--- config.mk ---
export PLATFORM = asap7
export DESIGN_NAME = inst_fetch_queue
export DESIGN_NICKNAME = d
export VERILOG_FILES = /design/src/rtl/inst_fetch_queue.sv
export SDC_FILE = /design/constraint.sdc
export NUM_CORES = 1
export LEC_CHECK = 0
export BUFFER_PORTS_ARGS = -buffer_cell BUFx2_ASAP7_75t_R
export CELL_PAD_IN_SITES_DETAIL_PLACEMENT = 1
export CELL_PAD_IN_SITES_GLOBAL_PLACEMENT = 1
export CORE_UTILIZATION = 42
export CORNER = BC
export CTS_BUF_LIST = BUFx16f_ASAP7_75t_R
export DETAILED_ROUTE_END_ITERATION = 8
export GPL_ROUTABILITY_DRIVEN = 0
export HOLD_SLACK_MARGIN = 3.0
export PLACE_DENSITY = 0.82
export SLEW_MARGIN = 10
export SYNTH_ARGS = -nofsm -noshare
export SYNTH_HDL_FRONTEND = slang
export SYNTH_SLANG_ARGS = --single-unit
--- constraint.sdc ---
# times in ps, capacitances in fF
create_clock -name clk -period 193 [get_ports clk]
set_input_delay 38.6 -clock clk [delete_from_list [all_inputs] [get_ports clk]]
set_output_delay 38.6 -clock clk [all_outputs]
set_load 1 [all_outputs]
--- src/rtl/inst_fetch_queue.sv ---
`default_nettype none
// ============================================================================
// Module   : inst_fetch_queue
// Brief    : Paired-word instruction fetch FIFO with request/drop FSM.
// Revision : 1.0 - initial release
// ============================================================================
module inst_fetch_queue #(
  parameter int DEPTH = 4
) (
  input  logic        clk,
  input  logic        rst_n,
  input  logic [31:0] pcF1,
  input  logic [31:0] pcF2,
  input  logic        flush,
  output logic        stall,
  output logic        imem_req,
  output logic [31:0] imem_addr,
  input  logic        imem_rvalid,
  input  logic [63:0] imem_rdata,
  output logic        dec_valid,
  input  logic        dec_ready,
  output logic [31:0] dec_pc,
  output logic [31:0] dec_inst1,
  output logic [31:0] dec_inst2
);

  localparam int               c_AW   = $clog2(DEPTH);
  localparam logic [c_AW:0]    c_FULL = (c_AW + 1)'(DEPTH);
  localparam logic [1:0]       c_IDLE = 2'd0;
  localparam logic [1:0]       c_WAIT = 2'd1;
  localparam logic [1:0]       c_DROP = 2'd2;

  logic [1:0]      r_state;
  logic [1:0]      w_state_nxt;
  logic            r_req;
  logic [31:0]     r_addr;
  logic [c_AW:0]   r_count;
  logic [c_AW-1:0] r_head;
  logic [c_AW-1:0] r_tail;
  logic [31:0]     r_pc_mem    [DEPTH];
  logic [31:0]     r_inst1_mem [DEPTH];
  logic [31:0]     r_inst2_mem [DEPTH];
  logic            w_issue;
  logic            w_push;
  logic            w_pop;
  logic            w_unused;

  // The memory returns both words of the pair itself, so PC+4 is not needed.
  assign w_unused = ^pcF2;

  assign w_issue = (r_state == c_IDLE) && !flush && (r_count < c_FULL);
  assign w_push  = (r_state == c_WAIT) && imem_rvalid && !flush;
  assign w_pop   = (r_count != '0) && dec_ready && !flush;

  always_comb begin
    w_state_nxt = r_state;
    case (r_state)
      c_IDLE: if (w_issue) w_state_nxt = c_WAIT;
      c_WAIT: begin
        if (imem_rvalid)  w_state_nxt = c_IDLE;
        else if (flush)   w_state_nxt = c_DROP;
      end
      c_DROP: if (imem_rvalid) w_state_nxt = c_IDLE;
      default: w_state_nxt = c_IDLE;
    endcase
  end

  always_ff @(posedge clk or negedge rst_n) begin
    if (!rst_n) begin
      r_state <= c_IDLE;
      r_req   <= 1'b0;
      r_addr  <= '0;
    end else begin
      r_state <= w_state_nxt;
      r_req   <= (w_state_nxt != c_IDLE);
      if (w_issue) r_addr <= pcF1;
    end
  end

  always_ff @(posedge clk or negedge rst_n) begin
    if (!rst_n) begin
      r_count <= '0;
      r_head  <= '0;
      r_tail  <= '0;
    end else if (flush) begin
      r_count <= '0;
      r_head  <= '0;
      r_tail  <= '0;
    end else begin
      if (w_push) r_tail <= r_tail + 1'b1;
      if (w_pop)  r_head <= r_head + 1'b1;
      case ({w_push, w_pop})
        2'b10:   r_count <= r_count + 1'b1;
        2'b01:   r_count <= r_count - 1'b1;
        default: r_count <= r_count;
      endcase
    end
  end

  // Storage is left uninitialised; dec_valid gates its use.
  always_ff @(posedge clk) begin
    if (w_push) begin
      r_pc_mem[r_tail]    <= r_addr;
      r_inst1_mem[r_tail] <= imem_rdata[31:0];
      r_inst2_mem[r_tail] <= imem_rdata[63:32];
    end
  end

  assign stall     = !(flush || ((r_state == c_WAIT) && imem_rvalid));
  assign imem_req  = r_req;
  assign imem_addr = r_addr;
  assign dec_valid = (r_count != '0);
  assign dec_pc    = r_pc_mem[r_head];
  assign dec_inst1 = r_inst1_mem[r_head];
  assign dec_inst2 = r_inst2_mem[r_head];

endmodule
`default_nettype wire

==> flow_metrics.env, run 1 <==
export IMPL_grt_max_degree=65
export IMPL_io_pins=264
export IMPL_path_cells="BUFx6f -> BUFx10 -> BUFx12f -> NAND2x1 -> OA211x2 -> AO21x1 -> BUFx3"
export IMPL_hp_class="in -> reg"
export IMPL_drt_pass1_iterations=4
export IMPL_viasPerCell=7.08
export IMPL_drcViolationCount=0
export IMPL_finClkSkew_ps=7.11
export IMPL_start_util=0.423
export IMPL_setup_worst_path_end_class="primary output"
export IMPL_yosys_top_cells_count="DFFHQNx1, AO21x1, NAND2x1"
export IMPL_critPathKind="reg -> out"
export IMPL_crit_cells=7
export IMPL_port_buffers=231
export IMPL_htree_levels=1
export IMPL_worstPathArrival_ps=236
export IMPL_fin_total_pwr_mw=12.3
export IMPL_area_delta_synth_final_pct=23.8
export IMPL_diodes=0
export IMPL_instances_no_fill=2919
export IMPL_yosys_area_top_type="DFFHQNx1"
export IMPL_maxSlewHeadroom=0.661
export IMPL_grt_util_all_layers=0.104
export IMPL_ir_drop_v=0.0112
export IMPL_fmax_ghz=3.64
export IMPL_clk_latency_ps=61
export IMPL_r2r_slack_ps=-28
export IMPL_die_h_um=27.8
export IMPL_clkTransAtPathRegs_ps=18
export IMPL_cp_startpoint="r_head[0]"
export IMPL_fin_crit_ps=275
export IMPL_synth_async_reset_ratio=0.0986
export IMPL_regToRegEndpoint="r_inst1_mem[0][20]"
export IMPL_synth_most_common_cell="DFFHQNx1"
export IMPL_slowest_delay_ps=43
export IMPL_die_w_um=27.8
export IMPL_wl_um=7220
export IMPL_synthesis_instances=2152
export IMPL_synth_flop_cell="DFFHQNx1"
export IMPL_cts_tree="done"
export IMPL_syn_area_sq_um=279
export IMPL_critPathSlowestCell="DFFASRHQNx1"
export IMPL_clk_root_buffer_cell="BUFx16f"
export IMPL_clock_sinks=426
export IMPL_n_fill_cell=4410
export IMPL_cts_made_buffers=23
export IMPL_period_share=1.42
export IMPL_status="finished, violations left"
export IMPL_dpl_instance_area_sq_um=306
export IMPL_core_sq_um=659
export IMPL_setup_ws_ps=-81.6
export IMPL_drt_antenna_violating_nets=0
export IMPL_hold_viol_final=0
export IMPL_drv_cap=0
export IMPL_critPathTopFamily="buffers and inverters"
export IMPL_critPathRequiredTime_ps=154
export IMPL_drt_iter0_drc=423
export IMPL_drive_above_1_share=0.462
export IMPL_ys_warn_count=1
export IMPL_setup_viol=368
export IMPL_violations="setup timing"
export IMPL_rsz0062_at_grt="true"
export IMPL_power_leakage_nw=244
export IMPL_rr_startpoint="r_state[0]"
export IMPL_syn_avg_cell_area_sq_um=0.130
export IMPL_power_density_nw_per_um2=35700
export IMPL_crit_end="dec_pc[1]"
export IMPL_setup_tns_final_ps=-10160
export IMPL_fin_util=0.523
export IMPL_critPathBufInv=4
export IMPL_stdcell_area_sq_um=345
export IMPL_drv_slew=0
export IMPL_synth_distinct_cells=31
export IMPL_cts_buffer_depth=3
export IMPL_dp_cells=2636
export IMPL_synth_seq_area_share=0.459
export IMPL_vias=20700
export IMPL_rr_worst_depth=9
export IMPL_die_area_sq_um=771
export IMPL_grt_pass1_vias=20000
export IMPL_fin_nets=2799
export IMPL_worst_pin_slew_ps=108
export IMPL_start_kind="flop"
export IMPL_gr_total_overflow=0
export IMPL_routedWlPerCell_um=2.47
export IMPL_synthDominantCellAreaShare=0.402
export IMPL_synth_seq_cells=426
export IMPL_synth_area_leaders="DFFHQNx1, AO21x1, NAND2x1"
export IMPL_num_rows=95
export IMPL_path_max_fanout=28
export IMPL_hpwl_um=4450
export IMPL_grt_pass1_wl_um=10500
[cells in the final DEF, fill, tap and decap left out, types with 2 or more instances in the layout]
master / instances
AND2x2: 120
AND2x4: 15
AND3x1: 4
AND3x2: 2
AND3x4: 5
AND4x1: 2
AO21x1: 316
AO21x2: 135
AOI21x1: 2
BUFx12f: 35
BUFx16f: 27
BUFx2: 389
BUFx3: 83
BUFx4: 5
BUFx4f: 12
BUFx6f: 75
DFFASRHQNx1: 42
DFFHQNx1: 384
INVx1: 182
INVx2: 24
INVx3: 9
INVx4: 4
NAND2x1: 218
NAND2x2: 8
NOR2x1: 211
NOR2x2: 13
OA211x2: 98
OA21x2: 130
OAI21x1: 32
OR2x2: 36
OR3x1: 3
OR4x2: 2
TIEHIx1: 42
XNOR2x2: 4
[cell type report]
class | instances | area [sq um] | area share
clock buffers | 26 | 8.34 | 0.0242
multi-input cells | 1364 | 131 | 0.379
well taps | 238 | 6.94 | 0.0201
clock inverters | 15 | 1.33 | 0.00384
tie cells | 42 | 1.84 | 0.00532
inverters | 206 | 9.46 | 0.0274
flip-flops and latches | 426 | 128 | 0.371
repair buffers | 602 | 58.6 | 0.170
[flip-flops by register name, summed over array words and instances (netlist names)]
| register | flops |
|---|---|
| r_state | 2 |
| imem_addr | 32 |
| r_inst2_mem | 128 |
| r_inst1_mem | 128 |
| r_tail | 2 |
| imem_req | 1 |
| r_head | 2 |
| r_count | 3 |
| r_pc_mem | 128 |
[logic make-up (layout without fill, tap and decap cells)]
group / Yosys count / count (layout) / synth area share
xor gates and xnor gates: 4 / 4 / 0.00230
other: 1 / 42 / 0.000157
and+or+nand+nor: 643 / 645 / 0.203
AOI/OAI and AO/OA: 714 / 714 / 0.252
DFF: 426 / 426 / 0.459
adders and majority gates: 1 / 1 / 0.000732
buffers and inverters: 363 / 849 / 0.0835
[routing by layer]
layer / wire [um] / track usage / vias up / share of wire
M3: 3810 / 0.236 / 960 / 0.53
M1: - / - / 7935 / -
M5: 144 / 0.0140 / 0 / 0.020
M7: 0 / 0 / - / 0
M4: 545 / 0.0188 / 148 / 0.075
M6: 0 / 0 / 0 / 0
M2: 2720 / 0.229 / 11600 / 0.38
[worst min path at each step]
stage                          from            endpoint  slack (ps)  cells after the start
detailed placement  r_pc_mem[1][10]     r_pc_mem[1][10]          44                      2
CTS                        pcF1[16]       imem_addr[16]           3                      4
global route         imem_rdata[15]  r_inst1_mem[1][15]           3                      3
finish                imem_rdata[3]   r_inst1_mem[1][3]           6                      3
global placement    r_pc_mem[1][16]     r_pc_mem[1][16]          44                      2
floorplan                     rst_n        imem_addr[0]          22                      0
[report_power, final]
| part | internal, mW | switching [mW] |
|---|---|---|
| clock | 1.27 | 1.24 |
| combinational | 2.43 | 1.75 |
| sequential | 4.92 | 0.725 |
| total | 8.61 | 3.71 |
[repair_timing]
| action | in CTS | in global routing |
|---|---|---|
| pin swaps | 0 | 32 |
| gates resized for setup | 77 | 158 |
| hold buffers | 179 | 0 |
| hold endpoints to repair | 234 | 0 |
| gates cloned | 6 | 27 |
| endpoints found under the setup margin | 243 | 475 |
| setup buffers | 1 | 32 |
[worst register-to-register path, stage delays in order (launching register included)]
cell and delay, ps:
DFFASRHQNx1 48, BUFx3 19, INVx3 6, AND4x2 31, AND3x4 25, BUFx12f 15, BUFx6f 24, BUFx12f 14
AND2x2 17, AO21x1 11
[through the flow]
stage               setup slack (ps)  hold slack, ps
floorplan                      -14.5            21.7
global placement               -29.4            43.8
detailed placement             -28.1            43.9
CTS                            -80.6            3.00
global route                   -88.1            3.38
finish                         -81.6            6.09
(Power assumes the default switching activity.)
==> run 2, diff against run 1 <==
--- a/config.mk
+++ b/config.mk
@@ -6,9 +6,9 @@
 export NUM_CORES = 1
 export LEC_CHECK = 0
 export BUFFER_PORTS_ARGS = -buffer_cell BUFx2_ASAP7_75t_R
-export CELL_PAD_IN_SITES_DETAIL_PLACEMENT = 1
-export CELL_PAD_IN_SITES_GLOBAL_PLACEMENT = 1
-export CORE_UTILIZATION = 42
+export CELL_PAD_IN_SITES_DETAIL_PLACEMENT = 2
+export CELL_PAD_IN_SITES_GLOBAL_PLACEMENT = 2
+export CORE_UTILIZATION = 35
 export CORNER = BC
 export CTS_BUF_LIST = BUFx16f_ASAP7_75t_R
 export DETAILED_ROUTE_END_ITERATION = 8
==> flow_metrics.env, run 2 (same netlist as run 1, synthesis figures left out) <==
export IMPL_dp_cells=2678
export IMPL_drive_above_1_share=0.523
export IMPL_clock_power_share=0.201
export IMPL_final_common_cell="DFFHQNx1"
export IMPL_clkTransAtPathRegs_ps=26
export IMPL_place_ws_ps=-21.6
export IMPL_drv_slew=0
export IMPL_multi_input_area_sq_um=140
export IMPL_vias=22000
export IMPL_setup_viol=477
export IMPL_gr_total_overflow=0
export IMPL_diodes=0
export IMPL_drt_antenna_violating_nets=0
export IMPL_register_area_sq_um=128
export IMPL_drt_pass1_iterations=4
export IMPL_critPathRequiredTime_ps=154
export IMPL_worstPathArrival_ps=242
export IMPL_path_cells="BUFx3 -> BUFx12f -> BUFx12f -> NAND2x2 -> OA211x2 -> AO21x1 -> BUFx3"
export IMPL_slowest_delay_ps=45
export IMPL_setup_tns_final_ps=-12595
export IMPL_num_rows=104
export IMPL_viasPerCell=7.19
export IMPL_clk_root_buffer_cell="BUFx16f"
export IMPL_fin_crit_ps=281
export IMPL_p_switching_mw=4.12
export IMPL_fin_util=0.472
export IMPL_setup_ws_ps=-87.9
export IMPL_n_fill_cell=4808
export IMPL_stdcell_area_sq_um=373
export IMPL_rsz0062_at_grt="true"
export IMPL_hold_viol_final=0
export IMPL_ir_drop_v=0.0124
export IMPL_drv_cap=0
export IMPL_fmax_ghz=3.56
export IMPL_setup_worst_path_end_class="primary output"
export IMPL_fin_nets=2917
export IMPL_rr_worst_depth=9
export IMPL_worst_pin_slew_ps=88.2
export IMPL_grt_util_all_layers=0.105
export IMPL_top_regs="r_inst1_mem x128, r_inst2_mem x128, r_pc_mem x128"
export IMPL_cts_buffer_depth=3
export IMPL_die_w_um=30.2
export IMPL_power_density_nw_per_um2=35500
export IMPL_area_delta_synth_final_pct=33.9
export IMPL_violations="setup timing"
export IMPL_instances_no_fill=3062
export IMPL_cts_made_buffers=24
export IMPL_routedWlPerCell_um=2.99
export IMPL_status="finished, violations left"
export IMPL_grt_max_degree=56
export IMPL_cts_tree="done"
export IMPL_p_comb_frac=0.366
export IMPL_die_area_sq_um=914
export IMPL_io_pins=264
export IMPL_path_max_fanout=7
export IMPL_htree_levels=1
export IMPL_start_util=0.352
export IMPL_grt_pass1_vias=21500
export IMPL_start_kind="flop"
export IMPL_holdPathStages=4
export IMPL_die_h_um=30.2
export IMPL_period_share=1.46
export IMPL_internal_power_mw=9.12
export IMPL_hp_class="in -> reg"
export IMPL_switching_share=0.311
export IMPL_critPathSlowestCell="DFFASRHQNx1"
export IMPL_finClkSkew_ps=11.1
export IMPL_wl_um=9150
export IMPL_critPathKind="reg -> out"
export IMPL_core_sq_um=792
export IMPL_drt_iter0_drc=369
export IMPL_dpl_instance_area_sq_um=309
export IMPL_grt_pass1_wl_um=12300
export IMPL_clock_sinks=426
export IMPL_maxSlewHeadroom=0.724
export IMPL_power_leakage_nw=283
export IMPL_clk_latency_ps=67
export IMPL_mostFrequentLayoutCells="DFFHQNx1, BUFx2, AO21x1, INVx1, NAND2x1"
export IMPL_drcViolationCount=0
export IMPL_seqPwrFrac=0.433
export IMPL_port_buffers=231
export IMPL_hpwl_um=4940
## run 2: cell count changes in the layout (fill, tap and decap cells not counted), moves of 40 or more
cell and delta:
AND2x2 -40, AND2x4 +40, NOR2x1 -86, NOR2x2 +86
BUFx3 +71, BUFx12f +45
## run 2: final cells by class
| class | instances | area share |
|---|---|---|
| Tap cell | 261 | 0.0204 |
| Clock buffer | 28 | 0.0240 |
| Multi-Input combinational cell | 1362 | 0.374 |
| Inverter | 206 | 0.0252 |
| Timing Repair Buffer | 721 | 0.205 |
| Clock inverter | 16 | 0.00426 |
| Sequential cell | 426 | 0.342 |
| Tie cell | 42 | 0.00492 |
## run 2: path summary, 6_finish.rpt
check | startpoint | endpoint | slack, ps
setup / recovery | r_head[0] | dec_pc[17] | -88
hold / removal | pcF1[30] | imem_addr[30] | 5
setup reg to reg | r_state[0] | r_inst1_mem[2][12] | -32
hold reg to reg | r_inst2_mem[0][18] | r_inst2_mem[0][18] | 44
max in group asynchronous | rst_n | r_head[1] | 141
min in group asynchronous | rst_n | imem_addr[14] | 15
## run 2: power groups by stage
stage          clock network (mW)  logic [mW]  registers [mW]
3_3_place_gp                    0        3.84            5.70
4_1_cts                      2.66        4.47            5.63
2_1_floorplan                   0        2.87            5.65
5_1_grt                      2.76        5.04            5.78
3_5_place_dp                    0        3.92            5.73
6_report                     2.66        4.85            5.74
## run 2: repair_timing
item,CTS,global route
pin swaps,22,62
cloned,20,38
setup buffers,53,28
endpoints found under the setup margin,312,520
hold buffers,204,4
gates resized for setup,217,309
endpoints found under the hold margin,285,5
## run 2: layer usage
| layer | global-route usage | up-vias | wire (um) |
|---|---|---|---|
| M1 | - | 8169 | - |
| M2 | 0.230 | 12600 | 3380 |
| M3 | 0.240 | 1034 | 5000 |
| M4 | 0.0179 | 164 | 606 |
| M5 | 0.0135 | 0 | 165 |
| M6 | 0 | 0 | 0 |
| M7 | 0 | - | 0 |
## run 2: critical path: cells and delay by family (launching register included)
| kind | cells | cell delay, ps |
|---|---|---|
| flip-flops | 1 | 45 |
| AND/OR/NAND/NOR | 1 | 6 |
| buffers and inverters | 4 | 73 |
| AO/OA/AOI/OAI | 2 | 49 |
## run 2: per-stage QoR
step / total power, mW / hold slack, ps
CTS: 12.8 / 3.06
global route: 13.6 / 3.29
finish: 13.2 / 5.48
floorplan: 8.53 / 21.7
detailed placement: 9.65 / 43.5
global placement: 9.54 / 43.5
==> run 3, diff against run 2 <==
--- a/config.mk
+++ b/config.mk
@@ -15,6 +15,7 @@
 export GPL_ROUTABILITY_DRIVEN = 0
 export HOLD_SLACK_MARGIN = 3.0
 export PLACE_DENSITY = 0.82
+export REMOVE_ABC_BUFFERS = 1
 export SLEW_MARGIN = 10
 export SYNTH_ARGS = -nofsm -noshare
 export SYNTH_HDL_FRONTEND = slang
==> flow_metrics.env, run 3 (same netlist as run 1, synthesis figures left out) <==
export IMPL_status="finished, violations left"
export IMPL_violations="setup timing"
export IMPL_grt_pass1_wl_um=11600
export IMPL_clk_latency_ps=62
export IMPL_fin_util=0.424
export IMPL_internal_power_mw=8.52
export IMPL_hold_viol_final=0
export IMPL_drv_cap=0
export IMPL_gr_total_overflow=0
export IMPL_io_pins=264
export IMPL_clock_power_share=0.205
export IMPL_cts_buffer_depth=3
export IMPL_area_delta_synth_final_pct=20.4
export IMPL_rr_startpoint="r_state[0]"
export IMPL_routedWlPerCell_um=2.62
export IMPL_setup_viol=450
export IMPL_diodes=0
export IMPL_num_rows=104
export IMPL_setup_worst_path_end_class="primary output"
export IMPL_mostFrequentLayoutCells="BUFx2, DFFHQNx1, AO21x1, NAND2x1, NOR2x1"
export IMPL_multi_input_area_sq_um=128
export IMPL_clkTransAtPathRegs_ps=14
export IMPL_die_h_um=30.2
export IMPL_core_sq_um=792
export IMPL_worst_pin_slew_ps=98.9
export IMPL_vias=20500
export IMPL_critPathSlowestCell="DFFASRHQNx1"
export IMPL_power_density_nw_per_um2=36500
export IMPL_power_leakage_nw=228
export IMPL_worstPathArrival_ps=240
export IMPL_drt_antenna_violating_nets=0
export IMPL_critPathTopFamily="buffers and inverters"
export IMPL_grt_util_all_layers=0.0974
export IMPL_switching_share=0.304
export IMPL_cp_startpoint="r_head[0]"
export IMPL_n_fill_cell=4846
export IMPL_ir_drop_v=0.0120
export IMPL_top_regs="r_inst1_mem x128, r_inst2_mem x128, r_pc_mem x128"
export IMPL_fin_crit_ps=278
export IMPL_clock_sinks=426
export IMPL_fin_nets=2772
export IMPL_worst_hold_slack_ps=7.72
export IMPL_clk_root_buffer_cell="BUFx16f"
export IMPL_cts_made_buffers=24
export IMPL_p_comb_frac=0.335
export IMPL_grt_pass1_vias=20800
export IMPL_rsz0062_at_grt="true"
export IMPL_register_area_sq_um=128
export IMPL_setup_ws_ps=-85.1
export IMPL_port_buffers=231
export IMPL_setup_tns_final_ps=-12609
export IMPL_start_util=0.352
export IMPL_drv_slew=0
export IMPL_fmax_ghz=3.60
export IMPL_htree_levels=1
export IMPL_critPathRequiredTime_ps=154
export IMPL_finClkSkew_ps=7.27
export IMPL_die_area_sq_um=914
export IMPL_hold_start="imem_rdata[54]"
export IMPL_path_max_fanout=25
export IMPL_die_w_um=30.2
export IMPL_start_kind="flop"
export IMPL_hpwl_um=5050
export IMPL_seqPwrFrac=0.460
export IMPL_dp_cells=2671
export IMPL_final_common_cell="BUFx2"
export IMPL_drt_iter0_drc=262
export IMPL_instances_no_fill=2917
export IMPL_p_switching_mw=3.72
export IMPL_grt_max_degree=49
export IMPL_viasPerCell=7.01
export IMPL_period_share=1.44
export IMPL_drt_pass1_iterations=4
export IMPL_path_cells="BUFx6f -> BUFx3 -> BUFx12f -> NAND2x1 -> OA211x2 -> AO21x1 -> BUFx2"
export IMPL_hp_class="in -> reg"
export IMPL_drcViolationCount=0
export IMPL_drive_above_1_share=0.441
export IMPL_wl_um=7640
export IMPL_critPathBufInv=4
export IMPL_cts_tree="done"
export IMPL_slowest_delay_ps=43
export IMPL_maxSlewHeadroom=0.691
export IMPL_critPathKind="reg -> out"
## run 3: cell count changes in the layout (fill, tap and decap cells not counted), sizes merged
cell | previous run | this run
BUF | 749 | 602
INV | 220 | 223
CKINVDC | 2 | 1
## run 3: power groups by stage
stage	combinational, mW	sequential (mW)	clock (mW)
floorplan	2.78	5.73	0
global placement	3.82	5.70	0
detailed placement	3.90	5.73	0
CTS	4.04	5.63	2.54
global route	4.31	5.68	2.63
finish	4.10	5.63	2.51
## run 3: cell type report
cell class                 count  area share
clock buffer                  26      0.0248
clock inverter                18     0.00404
inverter                     206      0.0273
multi-input combinational   1362       0.382
sequential                   426       0.381
tap                          261      0.0227
tie                           42     0.00547
timing repair buffer         576       0.152
## run 3: worst paths after layout
| kind | to | slack (ps) | cells after the start |
|---|---|---|---|
| worst max-delay path | dec_pc[31] | -85 | 7 |
| worst min-delay path | r_inst2_mem[1][22] | 8 | 3 |
| worst max register to register | r_inst2_mem[3][3] | -36 | 8 |
| worst min register to register | r_pc_mem[1][4] | 44 | 2 |
| max in group asynchronous | imem_addr[17] | 134 | 5 |
| min in group asynchronous | imem_addr[26] | 21 | 5 |
## run 3: timing repair
action / in CTS / in global routing
endpoints found under the setup margin: 429 / 491
setup buffers: 3 / 17
resized for setup: 25 / 39
cloned: 0 / 3
pin swaps: 2 / 15
hold buffers: 179 / 0
hold endpoints to repair: 265 / 0
## run 3: per-layer routing
metal  vias up  GRT usage  share of wire  wire, um
M3         831      0.219           0.53      4010
M4         139     0.0233          0.070       533
M7           -          0              0         0
M5           0     0.0128          0.018       136
M2       11600      0.213           0.39      2960
M6           0          0              0         0
M1        7879          -              -         -
## run 3: tightest hold or removal path: cells and delay by family
family	cells	cell delay (ps)
AOI/OAI and AO/OA	1	16
buffers and inverters	2	26
## run 3: metrics by stage
step / setup WS [ps] / area, sq um / total power [mW]
after floorplan: -1261 / 266 / 8.50
after global placement: -23.1 / 308 / 9.52
after detailed placement: -25.2 / 308 / 9.63
after CTS: -89.7 / 332 / 12.2
after global routing: -94.8 / 336 / 12.6
final: -85.1 / 336 / 12.2
